<file path="config.mk">
export PLATFORM = ihp-sg13g2
export DESIGN_NAME = uart_tx
export DESIGN_NICKNAME = d
export VERILOG_FILES = /design/src/rtl/rysy_pkg.sv /design/src/rtl/uart_pkg.sv /design/src/rtl/uart_fifo.sv /design/src/rtl/uart_tx.sv
export SDC_FILE = /design/constraint.sdc
export NUM_CORES = 1
export LEC_CHECK = 0
export CAP_MARGIN = 20
export CORE_ASPECT_RATIO = 1.2
export CORE_UTILIZATION = 27
export CTS_CLUSTER_DIAMETER = 120
export DETAILED_ROUTE_END_ITERATION = 8
export DONT_BUFFER_PORTS = 1
export GPL_TIMING_DRIVEN = 0
export SLEW_MARGIN = 20
export SYNTH_ARGS = -nofsm -noshare
export SYNTH_HDL_FRONTEND = slang
export SYNTH_SLANG_ARGS = --single-unit
</file>
<file path="constraint.sdc">
create_clock -name clk -period 2 [get_ports clk]
set_clock_uncertainty 0.2 [all_clocks]
set_input_delay 0.1 -clock clk [delete_from_list [all_inputs] [get_ports clk]]
set_output_delay 0.1 -clock clk [all_outputs]
set_load 0.05 [all_outputs]
</file>
<file path="src/rtl/rysy_pkg.sv">
// rtl/rysy_pkg.sv - rysy_core shared data-port constants
package rysy_pkg;
    localparam int REG_LEN = 32;
endpackage

</file>
<file path="src/rtl/uart_pkg.sv">
// rtl/uart_pkg.sv - UART transmitter states, register offsets and STATUS bit positions
package uart_pkg;
    typedef logic [1:0] uart_state_t;

    localparam uart_state_t S_IDLE  = 2'd0;
    localparam uart_state_t S_START = 2'd1;
    localparam uart_state_t S_DATA  = 2'd2;
    localparam uart_state_t S_STOP  = 2'd3;

    localparam logic [1:0] OFF_DATA   = 2'd0;
    localparam logic [1:0] OFF_STATUS = 2'd1;
    localparam logic [1:0] OFF_BAUD   = 2'd2;

    localparam int ST_FULL      = 0;
    localparam int ST_EMPTY     = 1;
    localparam int ST_BUSY      = 2;
    localparam int ST_OVF       = 3;
    localparam int ST_COUNT_LSB = 8;
endpackage

</file>
<file path="src/rtl/uart_fifo.sv">
// rtl/uart_fifo.sv - register FIFO feeding the UART serialiser
module uart_fifo #(
    parameter int WIDTH = 8,
    parameter int DEPTH = 8,
    localparam int AW = $clog2(DEPTH)
) (
    input  logic             clk,
    input  logic             rst,
    input  logic             push,
    input  logic             pop,
    input  logic [WIDTH-1:0] din,
    output logic [WIDTH-1:0] dout,
    output logic             full,
    output logic             empty,
    output logic [AW:0]      count
);
    localparam logic [AW:0] FULL_CNT = DEPTH[AW:0];

    logic [WIDTH-1:0] mem [DEPTH];
    logic [AW-1:0]    wr_ptr;
    logic [AW-1:0]    rd_ptr;
    logic             push_ok;
    logic             pop_ok;

    assign full    = (count == FULL_CNT);
    assign empty   = (count == '0);
    // A simultaneous pop frees a slot, so a push on a full FIFO still lands.
    assign push_ok = push && (!full || pop);
    assign pop_ok  = pop && !empty;
    assign dout    = mem[rd_ptr];

    always_ff @(posedge clk) begin
        if (push_ok) begin
            mem[wr_ptr] <= din;
        end
    end

    always_ff @(posedge clk or posedge rst) begin
        if (rst) begin
            wr_ptr <= '0;
            rd_ptr <= '0;
            count  <= '0;
        end else begin
            if (push_ok) begin
                wr_ptr <= wr_ptr + 1'b1;
            end
            if (pop_ok) begin
                rd_ptr <= rd_ptr + 1'b1;
            end
            case ({push_ok, pop_ok})
                2'b10:   count <= count + 1'b1;
                2'b01:   count <= count - 1'b1;
                default: count <= count;
            endcase
        end
    end
endmodule

</file>
<file path="src/rtl/uart_tx.sv">
// rtl/uart_tx.sv - memory-mapped 8N1 UART transmitter with TX FIFO on the rysy_core data port
import rysy_pkg::*;
import uart_pkg::*;

module uart_tx #(
    parameter logic [31:0] BASE_ADDR   = 32'h8000_0000,
    parameter int          FIFO_DEPTH  = 8,
    parameter logic [15:0] DEFAULT_DIV = 16'd433
) (
    input  logic               clk,
    input  logic               rst,
    input  logic [REG_LEN-1:0] addr,
    input  logic [REG_LEN-1:0] wdata,
    input  logic               we,
    input  logic [3:0]         be,
    output logic [REG_LEN-1:0] rdata,
    output logic               tx
);
    localparam int CW = $clog2(FIFO_DEPTH) + 1;

    logic          hit;
    logic [1:0]    offset;
    logic          push;
    logic          pop;
    logic [7:0]    fifo_dout;
    logic          fifo_full;
    logic          fifo_empty;
    logic [CW-1:0] fifo_count;

    logic [15:0]   baud_div;
    logic          overflow;
    logic          ovf_set;
    logic          ovf_clr;
    logic [31:0]   status_word;
    logic [31:0]   rd_next;

    uart_state_t   state;
    logic [7:0]    shift;
    logic [15:0]   div_q;
    logic [15:0]   baud_cnt;
    logic [2:0]    bit_cnt;
    logic          busy;

    logic unused_bits;
    assign unused_bits = ^{addr[1:0], wdata[31:16], be[3:2]};

    assign hit    = (addr[31:4] == BASE_ADDR[31:4]);
    assign offset = addr[3:2];
    assign push   = we && hit && (offset == OFF_DATA) && be[0];
    assign ovf_clr = we && hit && (offset == OFF_STATUS) && be[0] && wdata[ST_OVF];
    assign busy   = (state != S_IDLE);

    // The serialiser takes a byte whenever it is idle or finishing a stop bit.
    assign pop = !fifo_empty &&
                 ((state == S_IDLE) || ((state == S_STOP) && (baud_cnt == 16'd0)));
    assign ovf_set = push && fifo_full && !pop;

    uart_fifo #(
        .WIDTH (8),
        .DEPTH (FIFO_DEPTH)
    ) u_fifo (
        .clk   (clk),
        .rst   (rst),
        .push  (push),
        .pop   (pop),
        .din   (wdata[7:0]),
        .dout  (fifo_dout),
        .full  (fifo_full),
        .empty (fifo_empty),
        .count (fifo_count)
    );

    always_ff @(posedge clk or posedge rst) begin
        if (rst) begin
            baud_div <= DEFAULT_DIV;
            overflow <= 1'b0;
        end else begin
            if (we && hit && (offset == OFF_BAUD)) begin
                if (be[0]) baud_div[7:0]  <= wdata[7:0];
                if (be[1]) baud_div[15:8] <= wdata[15:8];
            end
            if (ovf_set) begin
                overflow <= 1'b1;
            end else if (ovf_clr) begin
                overflow <= 1'b0;
            end
        end
    end

    always_comb begin
        status_word                         = '0;
        status_word[ST_FULL]                = fifo_full;
        status_word[ST_EMPTY]               = fifo_empty;
        status_word[ST_BUSY]                = busy;
        status_word[ST_OVF]                 = overflow;
        status_word[ST_COUNT_LSB +: CW]     = fifo_count;
    end

    always_comb begin
        rd_next = '0;
        if (hit) begin
            case (offset)
                OFF_STATUS: rd_next = status_word;
                OFF_BAUD:   rd_next = {16'd0, baud_div};
                default:    rd_next = '0;
            endcase
        end
    end

    always_ff @(posedge clk or posedge rst) begin
        if (rst) begin
            rdata <= '0;
        end else begin
            rdata <= rd_next;
        end
    end

    always_ff @(posedge clk or posedge rst) begin
        if (rst) begin
            state    <= S_IDLE;
            tx       <= 1'b1;
            shift    <= '0;
            div_q    <= '0;
            baud_cnt <= '0;
            bit_cnt  <= '0;
        end else begin
            case (state)
                S_IDLE: begin
                    if (pop) begin
                        shift    <= fifo_dout;
                        div_q    <= baud_div;
                        baud_cnt <= baud_div;
                        bit_cnt  <= '0;
                        tx       <= 1'b0;
                        state    <= S_START;
                    end
                end
                S_START: begin
                    if (baud_cnt == 16'd0) begin
                        baud_cnt <= div_q;
                        tx       <= shift[0];
                        state    <= S_DATA;
                    end else begin
                        baud_cnt <= baud_cnt - 16'd1;
                    end
                end
                S_DATA: begin
                    if (baud_cnt == 16'd0) begin
                        baud_cnt <= div_q;
                        if (bit_cnt == 3'd7) begin
                            tx    <= 1'b1;
                            state <= S_STOP;
                        end else begin
                            shift   <= shift >> 1;
                            tx      <= shift[1];
                            bit_cnt <= bit_cnt + 3'd1;
                        end
                    end else begin
                        baud_cnt <= baud_cnt - 16'd1;
                    end
                end
                S_STOP: begin
                    if (baud_cnt == 16'd0) begin
                        if (pop) begin
                            shift    <= fifo_dout;
                            div_q    <= baud_div;
                            baud_cnt <= baud_div;
                            bit_cnt  <= '0;
                            tx       <= 1'b0;
                            state    <= S_START;
                        end else begin
                            state <= S_IDLE;
                        end
                    end else begin
                        baud_cnt <= baud_cnt - 16'd1;
                    end
                end
                default: begin
                    tx    <= 1'b1;
                    state <= S_IDLE;
                end
            endcase
        end
    end
endmodule

</file>
==> impl_results.md, run 1 <==
- Status: complete, but fails checks
- Failing checks: max-fanout violations
- HP Class: in -> reg
- Max VDD drop: 0.00712 V
- Avg Synthesized Cell Area: 20.2 um2
- H-tree levels: 5
- CTS max path bufs: 3
- Synth cell types: 36
- Worst Setup End Kind: register
- Cell leakage power: 2130 nW
- Placed Instances: 794
- Max-cap violations: 0
- Period utilisation layout: 0.962
- Max-slew violations: 0
- Post-route DRC: 0
- Ys Warns: 1
- Synth Cell Area: 13500 um2
- Filler instances: 3092
- Sink Count: 153
- Tap Cells: 0
- Most frequent cells in the layout: dfrbpq_1 (151), buf_1 (111), mux2_1 (90)
- Hold Path Stages: 6
- Largest net degree at the start of global routing: 17
- Metal4 routed WL: 734 um
- Die X: 239 um
- First-pass GRT wire length: 41.1 mm
- Peak Freq: just over 0.5 GHz
- Share of cells above drive strength 1: 0.110
- Clock Root Buffer: buf_8
- Post-synthesis mux area share: 0.166
- CP Launch Type: register
- Antenna viol nets, final: 0
- Vias per Instance: ~6.0
- GRT Metal4 Usage: 0.000998
- CP max stage delay: 0.22 ns
- Metal3 routed WL: between 10 and 15 mm
- Critical path class: reg -> reg
- Drt total wl: approximately 27 mm
- Max-fanout violation count: 1
- WL/cell: 28.8 um
- Fin cells: ~920
- Die Area: ~67000 um2
- CTS tree: built
- CORE AREA: just under 50000 um2
- I/O pins: 104
- Post-synthesis simple-gate area fraction: 0.140
- Hold Violations, Final: 0
- Vias in the first global route: 5846
- GRT Metal2 Usage: 0.139
- Detailed Route Iter0 Violations: about 210
- Number of diodes: 0
- Worst reg2reg endpoint: u_fifo.count[0]$_DFFE_PP0P_
- WP data arrival: 1.97 ns
- Worst-Margin Slew: roughly 0.38 ns
- Global placer's final weighted congestion: roughly 0.48
- Synth-to-layout area growth: 25.7%
- CTS buffer count: 49
- R2R depth: 9
- Via count: around 5500
- Cells along the critical path: nor3_2 > nand3_1 > nor3_2 > buf_1 > o21ai_1 > buf_1 > buf_1 > mux2_1 > xnor2_1
- R2R Setup Slk: 0.08 ns
- Layout Nets: 987
- Multi-input logic area: 5240 um2
- Clk pin slew, worst setup/hold paths: 0.03 ns
- CP Max Fanout: 8
- Critical R2R Launch: baud_cnt[9]$_DFF_PP0_
- Seq/Total Area, Yosys: 0.555
- Number of synthesized register bits: between 150 and 200
- Wl on Metal2: 14.8 mm
- GRT Total Usage: 0.0535
- Largest family of logic cells by synthesized area: multiplexers
- Die height: 280 um
- Starting Density: 0.274
- Insertion delay to the later sink of the worst-skew pair: 0.37 ns
- Most frequent CP cell: buf_1
- Power density over cell area: 585 nW/um2
- Register area: 7500 um2
- Synth Instances: 669
- Worst hold start: addr[28]
- CP max-delay cell: dfrbpq_1
- DRT Pass-1 Iters: 6
- Period minus WS final: 1.92 ns
- Final Util: 0.345
- Worst Hold Path EP: u_fifo.count[2]$_DFFE_PP0P_
- Buffers on Ports: 0
- Grt peak-use layer: Metal2
- HPWL Detailed: 19.6 mm
- Antenna violations before repair: 0
- Final setup viols: 0
- Compound-Gate Fraction of Synth Area: 0.0661
- Hold Slack: 0.0220 ns
- Commonest non-fill, non-tap cell in the layout: dfrbpq_1
- Rows: 64
- Critical Path RT: 2.05 ns
- Max_slew headroom: 0.848
- Overflow after GRT: 0
- Grt Metal3 use: 0.0808
- Post-synthesis xor/xnor area fraction: 0.0129
==> where the power goes <==
| group | switching (W) | internal, W |
|---|---|---|
| Sequential | 0.0000315 | 0.00437 |
| Combinational | 0.00114 | 0.000951 |
| Clock | 0.00105 | 0.00238 |
| Total | 0.00222 | 0.00770 |
==> registers in the layout, summed over array words and instances (netlist names), 3 cells and up <==
register,flops
baud_cnt,16
baud_div,16
bit_cnt,3
div_q,16
rdata,16
shift,8
u_fifo.count,4
u_fifo.mem,64
u_fifo.rd_ptr,3
u_fifo.wr_ptr,3
==> metal layers <==
layer / vias up / part of all wire
Metal3: 110 / 0.41
Metal5: - / 0.0016
Metal1: 2880 / -
Metal2: 2530 / 0.56
Metal4: 7 / 0.028
==> synthesized netlist by cell type (all sizes together) <==
| cell | count | share of area |
|---|---|---|
| and3 | 2 | 0.0019 |
| dfrbpq | 153 | 0.56 |
| nand4 | 10 | 0.0081 |
| tielo | 1 | 0.00054 |
| nand3b | 4 | 0.0038 |
| inv | 36 | 0.015 |
| or2 | 5 | 0.0034 |
| nor4 | 12 | 0.015 |
| xnor2 | 11 | 0.012 |
| a21oi | 18 | 0.013 |
| nand3 | 25 | 0.017 |
| a221oi | 3 | 0.0032 |
| buf | 68 | 0.044 |
| and2 | 13 | 0.0087 |
| or4 | 3 | 0.0032 |
| nand2 | 54 | 0.029 |
| nand2b | 7 | 0.0047 |
| a21o | 2 | 0.0019 |
| mux2 | 90 | 0.12 |
| nor2b | 21 | 0.014 |
| nor2 | 25 | 0.013 |
| o21ai | 47 | 0.032 |
| mux4 | 16 | 0.045 |
| a22oi | 21 | 0.017 |
| or3 | 4 | 0.0038 |
| xor2 | 1 | 0.0011 |
| nor3 | 13 | 0.011 |
| tiehi | 1 | 0.00054 |
| and4 | 3 | 0.0032 |
==> what timing repair did <==
item	4_1_cts	5_1_grt
setup endpoints to repair	39	103
endpoints found under the hold margin	100	5
pin swaps	3	7
hold buffers	43	1
setup buffers	7	22
resized for setup	6	16
==> per-stage QoR <==
stage	power, W	TNS (ns)	cell area (um2)	setup slack, ns
floorplan	0.00582	0	14100	0.359
global placement	0.00618	0	14100	0.0480
detailed placement	0.00629	-4.03	14400	-0.276
CTS	0.00980	0	16700	0.0169
global route	0.0103	-0.0468	17000	-0.0182
finish	0.00992	0	17000	0.0758
==> kinds of logic after synthesis <==
logic type,Yosys count
flops,153
compound gates,91
other cells,2
mux,106
buf+inv,104
xor+xnor,12
simple gates,201
==> critical path: cells and delay by family (launching register included) <==
| kind | cells | cell delay, ns |
|---|---|---|
| AO/OA/AOI/OAI | 1 | 0.06 |
| XOR/XNOR | 1 | 0.08 |
| buffers and inverters | 3 | 0.47 |
| flip-flops | 1 | 0.22 |
| multiplexers | 1 | 0.19 |
| AND/OR/NAND/NOR | 3 | 0.58 |
==> cell type report <==
cell class	instances	share of cell area
sequential	153	0.442
clock buffer	49	0.0887
clock inverter	7	0.00225
timing repair buffer	119	0.0782
tie	80	0.0342
multi-input combinational	410	0.309
inverter	36	0.0117
buffer	67	0.0342
==> how the worst max path moves through the flow <==
stage,from,end,slack [ns],cells after the start
after floorplan,baud_cnt[12]$_DFF_PP0_,u_fifo.mem[0][0]$_DFFE_PP_,0.36,8
after global placement,baud_cnt[12]$_DFF_PP0_,u_fifo.mem[1][4]$_DFFE_PP_,0.05,8
after detailed placement,baud_cnt[0]$_DFF_PP0_,div_q[15]$_DFFE_PP0P_,-0.28,12
after CTS,addr[21],u_fifo.count[3]$_DFFE_PP0P_,0.02,8
after global routing,baud_cnt[9]$_DFF_PP0_,shift[7]$_DFFE_PP0P_,-0.02,10
final,baud_cnt[9]$_DFF_PP0_,u_fifo.count[0]$_DFFE_PP0P_,0.08,9
Power figures use the tool's default switching activity.
==> run 2: changes to the inputs <==
--- a/config.mk
+++ b/config.mk
@@ -12,6 +12,7 @@
 export DETAILED_ROUTE_END_ITERATION = 8
 export DONT_BUFFER_PORTS = 1
 export GPL_TIMING_DRIVEN = 0
+export SETUP_SLACK_MARGIN = 0.5
 export SLEW_MARGIN = 20
 export SYNTH_ARGS = -nofsm -noshare
 export SYNTH_HDL_FRONTEND = slang
==> constraint.sdc (replaced) <==
create_clock -name clk -period 2.4 [get_ports clk]
set_clock_uncertainty 0.2 [all_clocks]
set_input_delay 0.12 -clock clk [delete_from_list [all_inputs] [get_ports clk]]
set_output_delay 0.12 -clock clk [all_outputs]
set_load 0.05 [all_outputs]
==> run 2 against run 1 <==
  * The run still ends with max-fanout violations unresolved
  * Combinational power is 11% lower
  * Final cell count is 0.98% lower
  * Die area stayed put
  * Non-clock buffer count is 9 lower
  * Utilization hardly changed
  * Global-route usage hardly changed
  * Wire length is 0.29% lower
  * Hold slack worse by 0.0053 ns
  * Largest power group unchanged
==> impl_results.md, run 2 (same netlist as run 1, synthesis figures left out) <==
- Status: complete, but fails checks
- Failing checks: max-fanout violations
- Share of cells above drive strength 1: 0.113
- WP data arrival: 1.86 ns
- Worst Setup End Kind: register
- Detailed Route Iter0 Violations: 193
- Antenna violations before repair: 0
- HP Class: in -> reg
- Max_slew headroom: 0.852
- H-tree levels: 5
- Setup TNS: 0 ns
- PnR Total Power: 0.00838 W
- Layout Nets: 978
- Tap Cells: 0
- Antenna viol nets, final: 0
- Clock Root Buffer: buf_8
- Critical R2R Launch: u_fifo.rd_ptr[0]$_DFFE_PP0P_
- Final setup viols: 0
- CORE AREA: just under 50000 um2
- Overflow after GRT: 0
- Wl on Metal2: 15.0 mm
- Most flops, register: u_fifo.mem
- Power density over cell area: slightly below 500 nW/um2
- Top layer in use: Metal4
- Max FFs per register: 64
- Worst hold start: addr[31]
- Setup crit start: u_fifo.rd_ptr[0]$_DFFE_PP0P_
- Period utilisation layout: 0.756
- Vias per Instance: about 6
- Drt total wl: 26.5 mm
- Metal4 routed WL: 570 um
- R2R depth: 8
- Via count: 5453
- Max-fanout violation count: 1
- Placed Instances: 794
- CP Launch Type: register
- I/O pins: 104
- Peak Freq: between 0.5 and 0.6 GHz
- DRT Pass-1 Iters: 4
- GRT Total Usage: 0.0534
- Sink Count: 153
- Die Area: around 67000 um2
- Worst-Margin Slew: approximately 0.37 ns
- CTS max path bufs: 3
- Buffers on Ports: 0
- Commonest non-fill, non-tap cell in the layout: dfrbpq_1
- R2R Setup Slk: 0.59 ns
- Metal3 routed WL: between 10 and 15 mm
- Critical Path RT: 2.45 ns
- Max-cap violations: 0
- Fin cells: around 910
- Hold Violations, Final: 0
- Synth-to-layout area growth: 25.8%
- Hold Slack: about 0.017 ns
- RSZ-0062 raised after global routing: yes
- Filler instances: just over 3000
- Cell leakage power: ~2100 nW
- Worst reg2reg endpoint: shift[3]$_DFFE_PP0P_
- Max-slew violations: 0
- Period minus WS final: 1.81 ns
- Insertion delay to the later sink of the worst-skew pair: 0.37 ns
- Multi-input logic area: 5220 um2
- Hold Path Stages: 5
- Post-route DRC: 0
- CP Max Fanout: 8
- Die height: 280 um
- First-pass GRT wire length: between 40 and 50 mm
- Placed Area: 14400 um2
- Max VDD drop: 0.00540 V
- Critical path class: reg -> reg
- Rows: between 60 and 70
- Most frequent cells in the layout: dfrbpq_1 (151), buf_1 (102), mux2_1 (90)
- Clk pin slew, worst setup/hold paths: 0.03 ns
- Starting Density: 0.274
- Worst Hold Path EP: rdata[12]$_DFF_PP0_
- Vias in the first global route: 5849
- WL/cell: 29.1 um
- Die X: between 200 and 250 um
- Register area: 7500 um2
- CTS buffer count: 49
- Number of diodes: 0
- Global placer's final weighted congestion: 0.483
- Fin area: 17000 um2
- Largest net degree at the start of global routing: 17
- HPWL Detailed: around 20 mm
- CTS tree: built
## run 2: cell types whose count changed in the layout (fill, tap and decap cells not counted)
cell,before,now
nor4_2,8,6
buf_4,7,6
dlygate4sd3_1,42,39
buf_8,38,47
buf_1,111,102
nor2_1,25,24
buf_2,20,15
nor2_2,0,1
nor4_1,4,6
## run 2: worst max path at each step
stage / end / slack, ns / cells past startpoint
after floorplan: u_fifo.mem[0][0]$_DFFE_PP_ / 0.76 / 8
after global placement: u_fifo.mem[1][4]$_DFFE_PP_ / 0.45 / 8
after detailed placement: div_q[15]$_DFFE_PP0P_ / 0.12 / 12
after CTS: div_q[5]$_DFFE_PP0P_ / 0.50 / 12
after global routing: u_fifo.mem[3][5]$_DFFE_PP_ / 0.44 / 10
final: shift[3]$_DFFE_PP0P_ / 0.59 / 8
## run 2: through the flow
step           setup WS, ns  utilization
5_1_grt               0.440        0.345
4_1_cts               0.500        0.339
3_3_place_gp          0.448        0.286
6_report              0.585        0.345
3_5_place_dp          0.124        0.293
2_1_floorplan         0.759            -
## run 2: metal layers
layer / up-vias / global-route usage
Metal1: 2869 / -
Metal2: 2506 / 0.139
Metal3: 78 / 0.0805
Metal4: 0 / 0.00113
Metal5: - / 0
## run 2: repair_timing
item,CTS,global route
setup buffers,8,14
endpoints found under the hold margin,97,0
endpoints found under the setup margin,98,103
pin swaps,5,12
resized for setup,12,27
hold buffers,40,0
## run 2: power by group
part           internal, W  switching (W)
registers          0.00364      0.0000268
logic             0.000881       0.000971
clock network      0.00198       0.000876
## run 2: critical path, cell delays in order, from the launching register on
cell      delay [ns]
dfrbpq_1        0.17
buf_1           0.17
buf_4           0.23
buf_2           0.16
buf_4           0.18
mux4_1          0.26
a21oi_1         0.12
o21ai_1         0.08
mux2_1          0.12
## run 2: cell type report
class                   count  area share
flip-flops and latches    153       0.442
multi-input cells         410       0.307
clock buffers              49      0.0886
repair buffers            109      0.0746
plain buffers              68      0.0400
tie cells                  80      0.0342
inverters                  36      0.0116
clock inverters             7     0.00224
==> run 3: changes to the inputs <==
==> constraint.sdc (replaced) <==
create_clock -name clk -period 1.55 [get_ports clk]
set_clock_uncertainty 0.2 [all_clocks]
set_input_delay 0.0775 -clock clk [delete_from_list [all_inputs] [get_ports clk]]
set_output_delay 0.0775 -clock clk [all_outputs]
set_load 0.05 [all_outputs]
==> run 3 against run 2 <==
  * The flow finishes with violations (negative hold slack, max-fanout violations, negative setup slack)
  * Non-clock buffer count grew 39
  * Wire length up 8.7%
  * Global-route usage up 0.37 points
  * Combinational power rose to 2.6 times the previous value
  * Clock power rose by 55%
  * Fmax fell by 1.5%
  * Die area stayed put
  * Critical path type unchanged
  * Critical endpoint is now bit_cnt[2]$_DFFE_PP0P_
  * Largest cell class unchanged
==> impl_results.md, run 3 (same netlist as run 1, synthesis figures left out) <==
- Status: complete, but fails checks
- Failing checks: negative hold slack, max-fanout violations, negative setup slack
- Sink Count: 153
- End of the critical path: bit_cnt[2]$_DFFE_PP0P_
- Rows: 64
- GRT Total Usage: 0.0571
- Drt total wl: between 20 and 30 mm
- Die X: around 240 um
- Global placer's final weighted congestion: 0.484
- Synth-to-layout area growth: 35.8%
- Clk pin slew, worst setup/hold paths: 0.03 ns
- Critical R2R Launch: baud_cnt[13]$_DFF_PP0_
- Vias in the first global route: 6036
- Commonest non-fill, non-tap cell in the layout: dfrbpq_1
- Max-fanout violation count: 1
- Final Util: 0.372
- Period minus WS final: 1.84 ns
- Metal3 routed WL: 11.8 mm
- Crit path setup slack, layout: -0.292 ns
- Max-cap violations: 0
- WP data arrival: 1.89 ns
- Critical path class: reg -> reg
- Max-slew violations: 0
- Clock Root Buffer: buf_8
- Worst reg2reg endpoint: bit_cnt[2]$_DFFE_PP0P_
- Die Area: 66900 um2
- CTS buffer count: 49
- Number of diodes: 0
- CTS max path bufs: 3
- Share of cells above drive strength 1: 0.222
- Final setup viols: 118
- Via count: 5753
- Hold Buf Count CTS: 21
- Most frequent cells in the layout: dfrbpq_1 (148), buf_1 (99), mux2_1 (90)
- Die height: 280 um
- First-pass GRT wire length: between 40 and 50 mm
- Layout Nets: just over 1000
- Max FFs per register: 64
- Vias per Instance: slightly above 6
- Most flops, register: u_fifo.mem
- Antenna violations before repair: 0
- Buffers on Ports: 0
- Wl on Metal2: about 16 mm
- Post-route DRC: 0
- R2R depth: 14
- Hold Slack: -0.194 ns
- Hold Path Stages: 3
- RSZ-0062 raised after global routing: yes
- R2R Setup Slk: -0.29 ns
- Largest net degree at the start of global routing: 17
- CP Launch Type: register
- Tap Cells: 0
- Antenna viol nets, final: 0
- CP Max Fanout: 4
- Max_slew headroom: 0.838
- Critical Path RT: approximately 1.6 ns
- Overflow after GRT: 0
- Cell leakage power: 2090 nW
- Detailed Route Iter0 Violations: 305
- Starting Density: 0.274
- CTS tree: built
- H-tree levels: 5
- Setup TNS: -23.95 ns
- Hold Violations, Final: 29
- Worst-Margin Slew: 0.405 ns
- Worst Setup End Kind: register
- Power density over cell area: 810 nW/um2
- WL/cell: between 30 and 40 um
- I/O pins: ~100
- Insertion delay to the later sink of the worst-skew pair: 0.37 ns
- CORE AREA: between 40000 and 50000 um2
- Setup crit start: baud_cnt[13]$_DFF_PP0_
- Max VDD drop: 0.0232 V
- Period utilisation layout: 1.19
- HP Class: in -> reg
- Peak Freq: 0.543 GHz
- Metal4 routed WL: approximately 1.1 mm
- DRT Pass-1 Iters: 5
- HPWL Detailed: 20.1 mm
[run 3: cell types whose count changed in the layout (fill, tap and decap cells not counted), moves of 8 or more]
cell / delta
buf_16: +12
buf_2: +14
buf_8: +33
dlygate4sd3_1: -20
nand2_1: -18
nand2_2: +18
nor2b_1: -8
nor2b_2: +8
[run 3: repair_timing]
| item | in CTS | in global routing |
|---|---|---|
| setup endpoints to repair | 155 | 179 |
| endpoints found under the hold margin | 103 | 23 |
| resized for setup | 110 | 59 |
| pin swaps | 28 | 21 |
| cloned | 0 | 0 |
| setup buffers | 59 | 22 |
[run 3: metal layers]
layer   track usage  part of all wire  vias to the layer above
Metal1            -                 -                     2942
Metal2        0.147              0.55                     2634
Metal3       0.0861              0.41                      175
Metal4      0.00273             0.040                        2
Metal5            0           0.00024                        -
[run 3: area by class of cell]
type / count / area [um2]
inverter: 36 / 203
timing repair buffer: 148 / 2150
buffer: 68 / 942
clock inverter: 7 / 38.1
sequential: 153 / 7500
fill: 2953 / 30900
clock buffer: 49 / 1500
tie: 80 / 581
multi-input combinational: 410 / 5410
[run 3: worst min path at each step]
stage | start | to | slack [ns]
global placement | wdata[9] | baud_div[9]$_DFFE_PP0P_ | 0.01
global route | we | baud_div[15]$_DFFE_PP0P_ | -0.21
floorplan | addr[2] | overflow$_DFFE_PP0P_ | 0.004
detailed placement | wdata[11] | baud_div[11]$_DFFE_PP0P_ | 0.01
finish | we | baud_div[15]$_DFFE_PP0P_ | -0.19
CTS | we | u_fifo.count[3]$_DFFE_PP0P_ | -0.27
[run 3: per-stage QoR]
step | total power (W) | cell area, um2 | std cells | setup WS [ns]
2_1_floorplan | 0.00788 | 14300 | 747 | -0.0445
3_3_place_gp | 0.00835 | 14300 | 747 | -0.373
3_5_place_dp | 0.00852 | 14700 | 793 | -0.810
4_1_cts | 0.0145 | 17800 | 929 | -0.253
5_1_grt | 0.0153 | 18300 | 951 | -0.366
6_report | 0.0149 | 18300 | 951 | -0.292
[run 3: worst max-delay path, cell delays in order, from the launching register on]
cell and delay, ns:
dfrbpq_2 0.19, nor4_2 0.19, nand3_1 0.17, buf_1 0.10
buf_1 0.06, buf_1 0.06, buf_1 0.06, buf_1 0.07
buf_1 0.06, buf_1 0.06, buf_2 0.08, nor2_2 0.12
nand2_2 0.08, o21ai_1 0.11, a21o_1 0.12
[run 3: power breakdown]
group	switching, W	internal, W	total [W]
clock network	0.00137	0.00307	0.00444
registers	0.0000559	0.00564	0.00570
logic	0.00197	0.00275	0.00472
total	0.00339	0.0115	0.0149
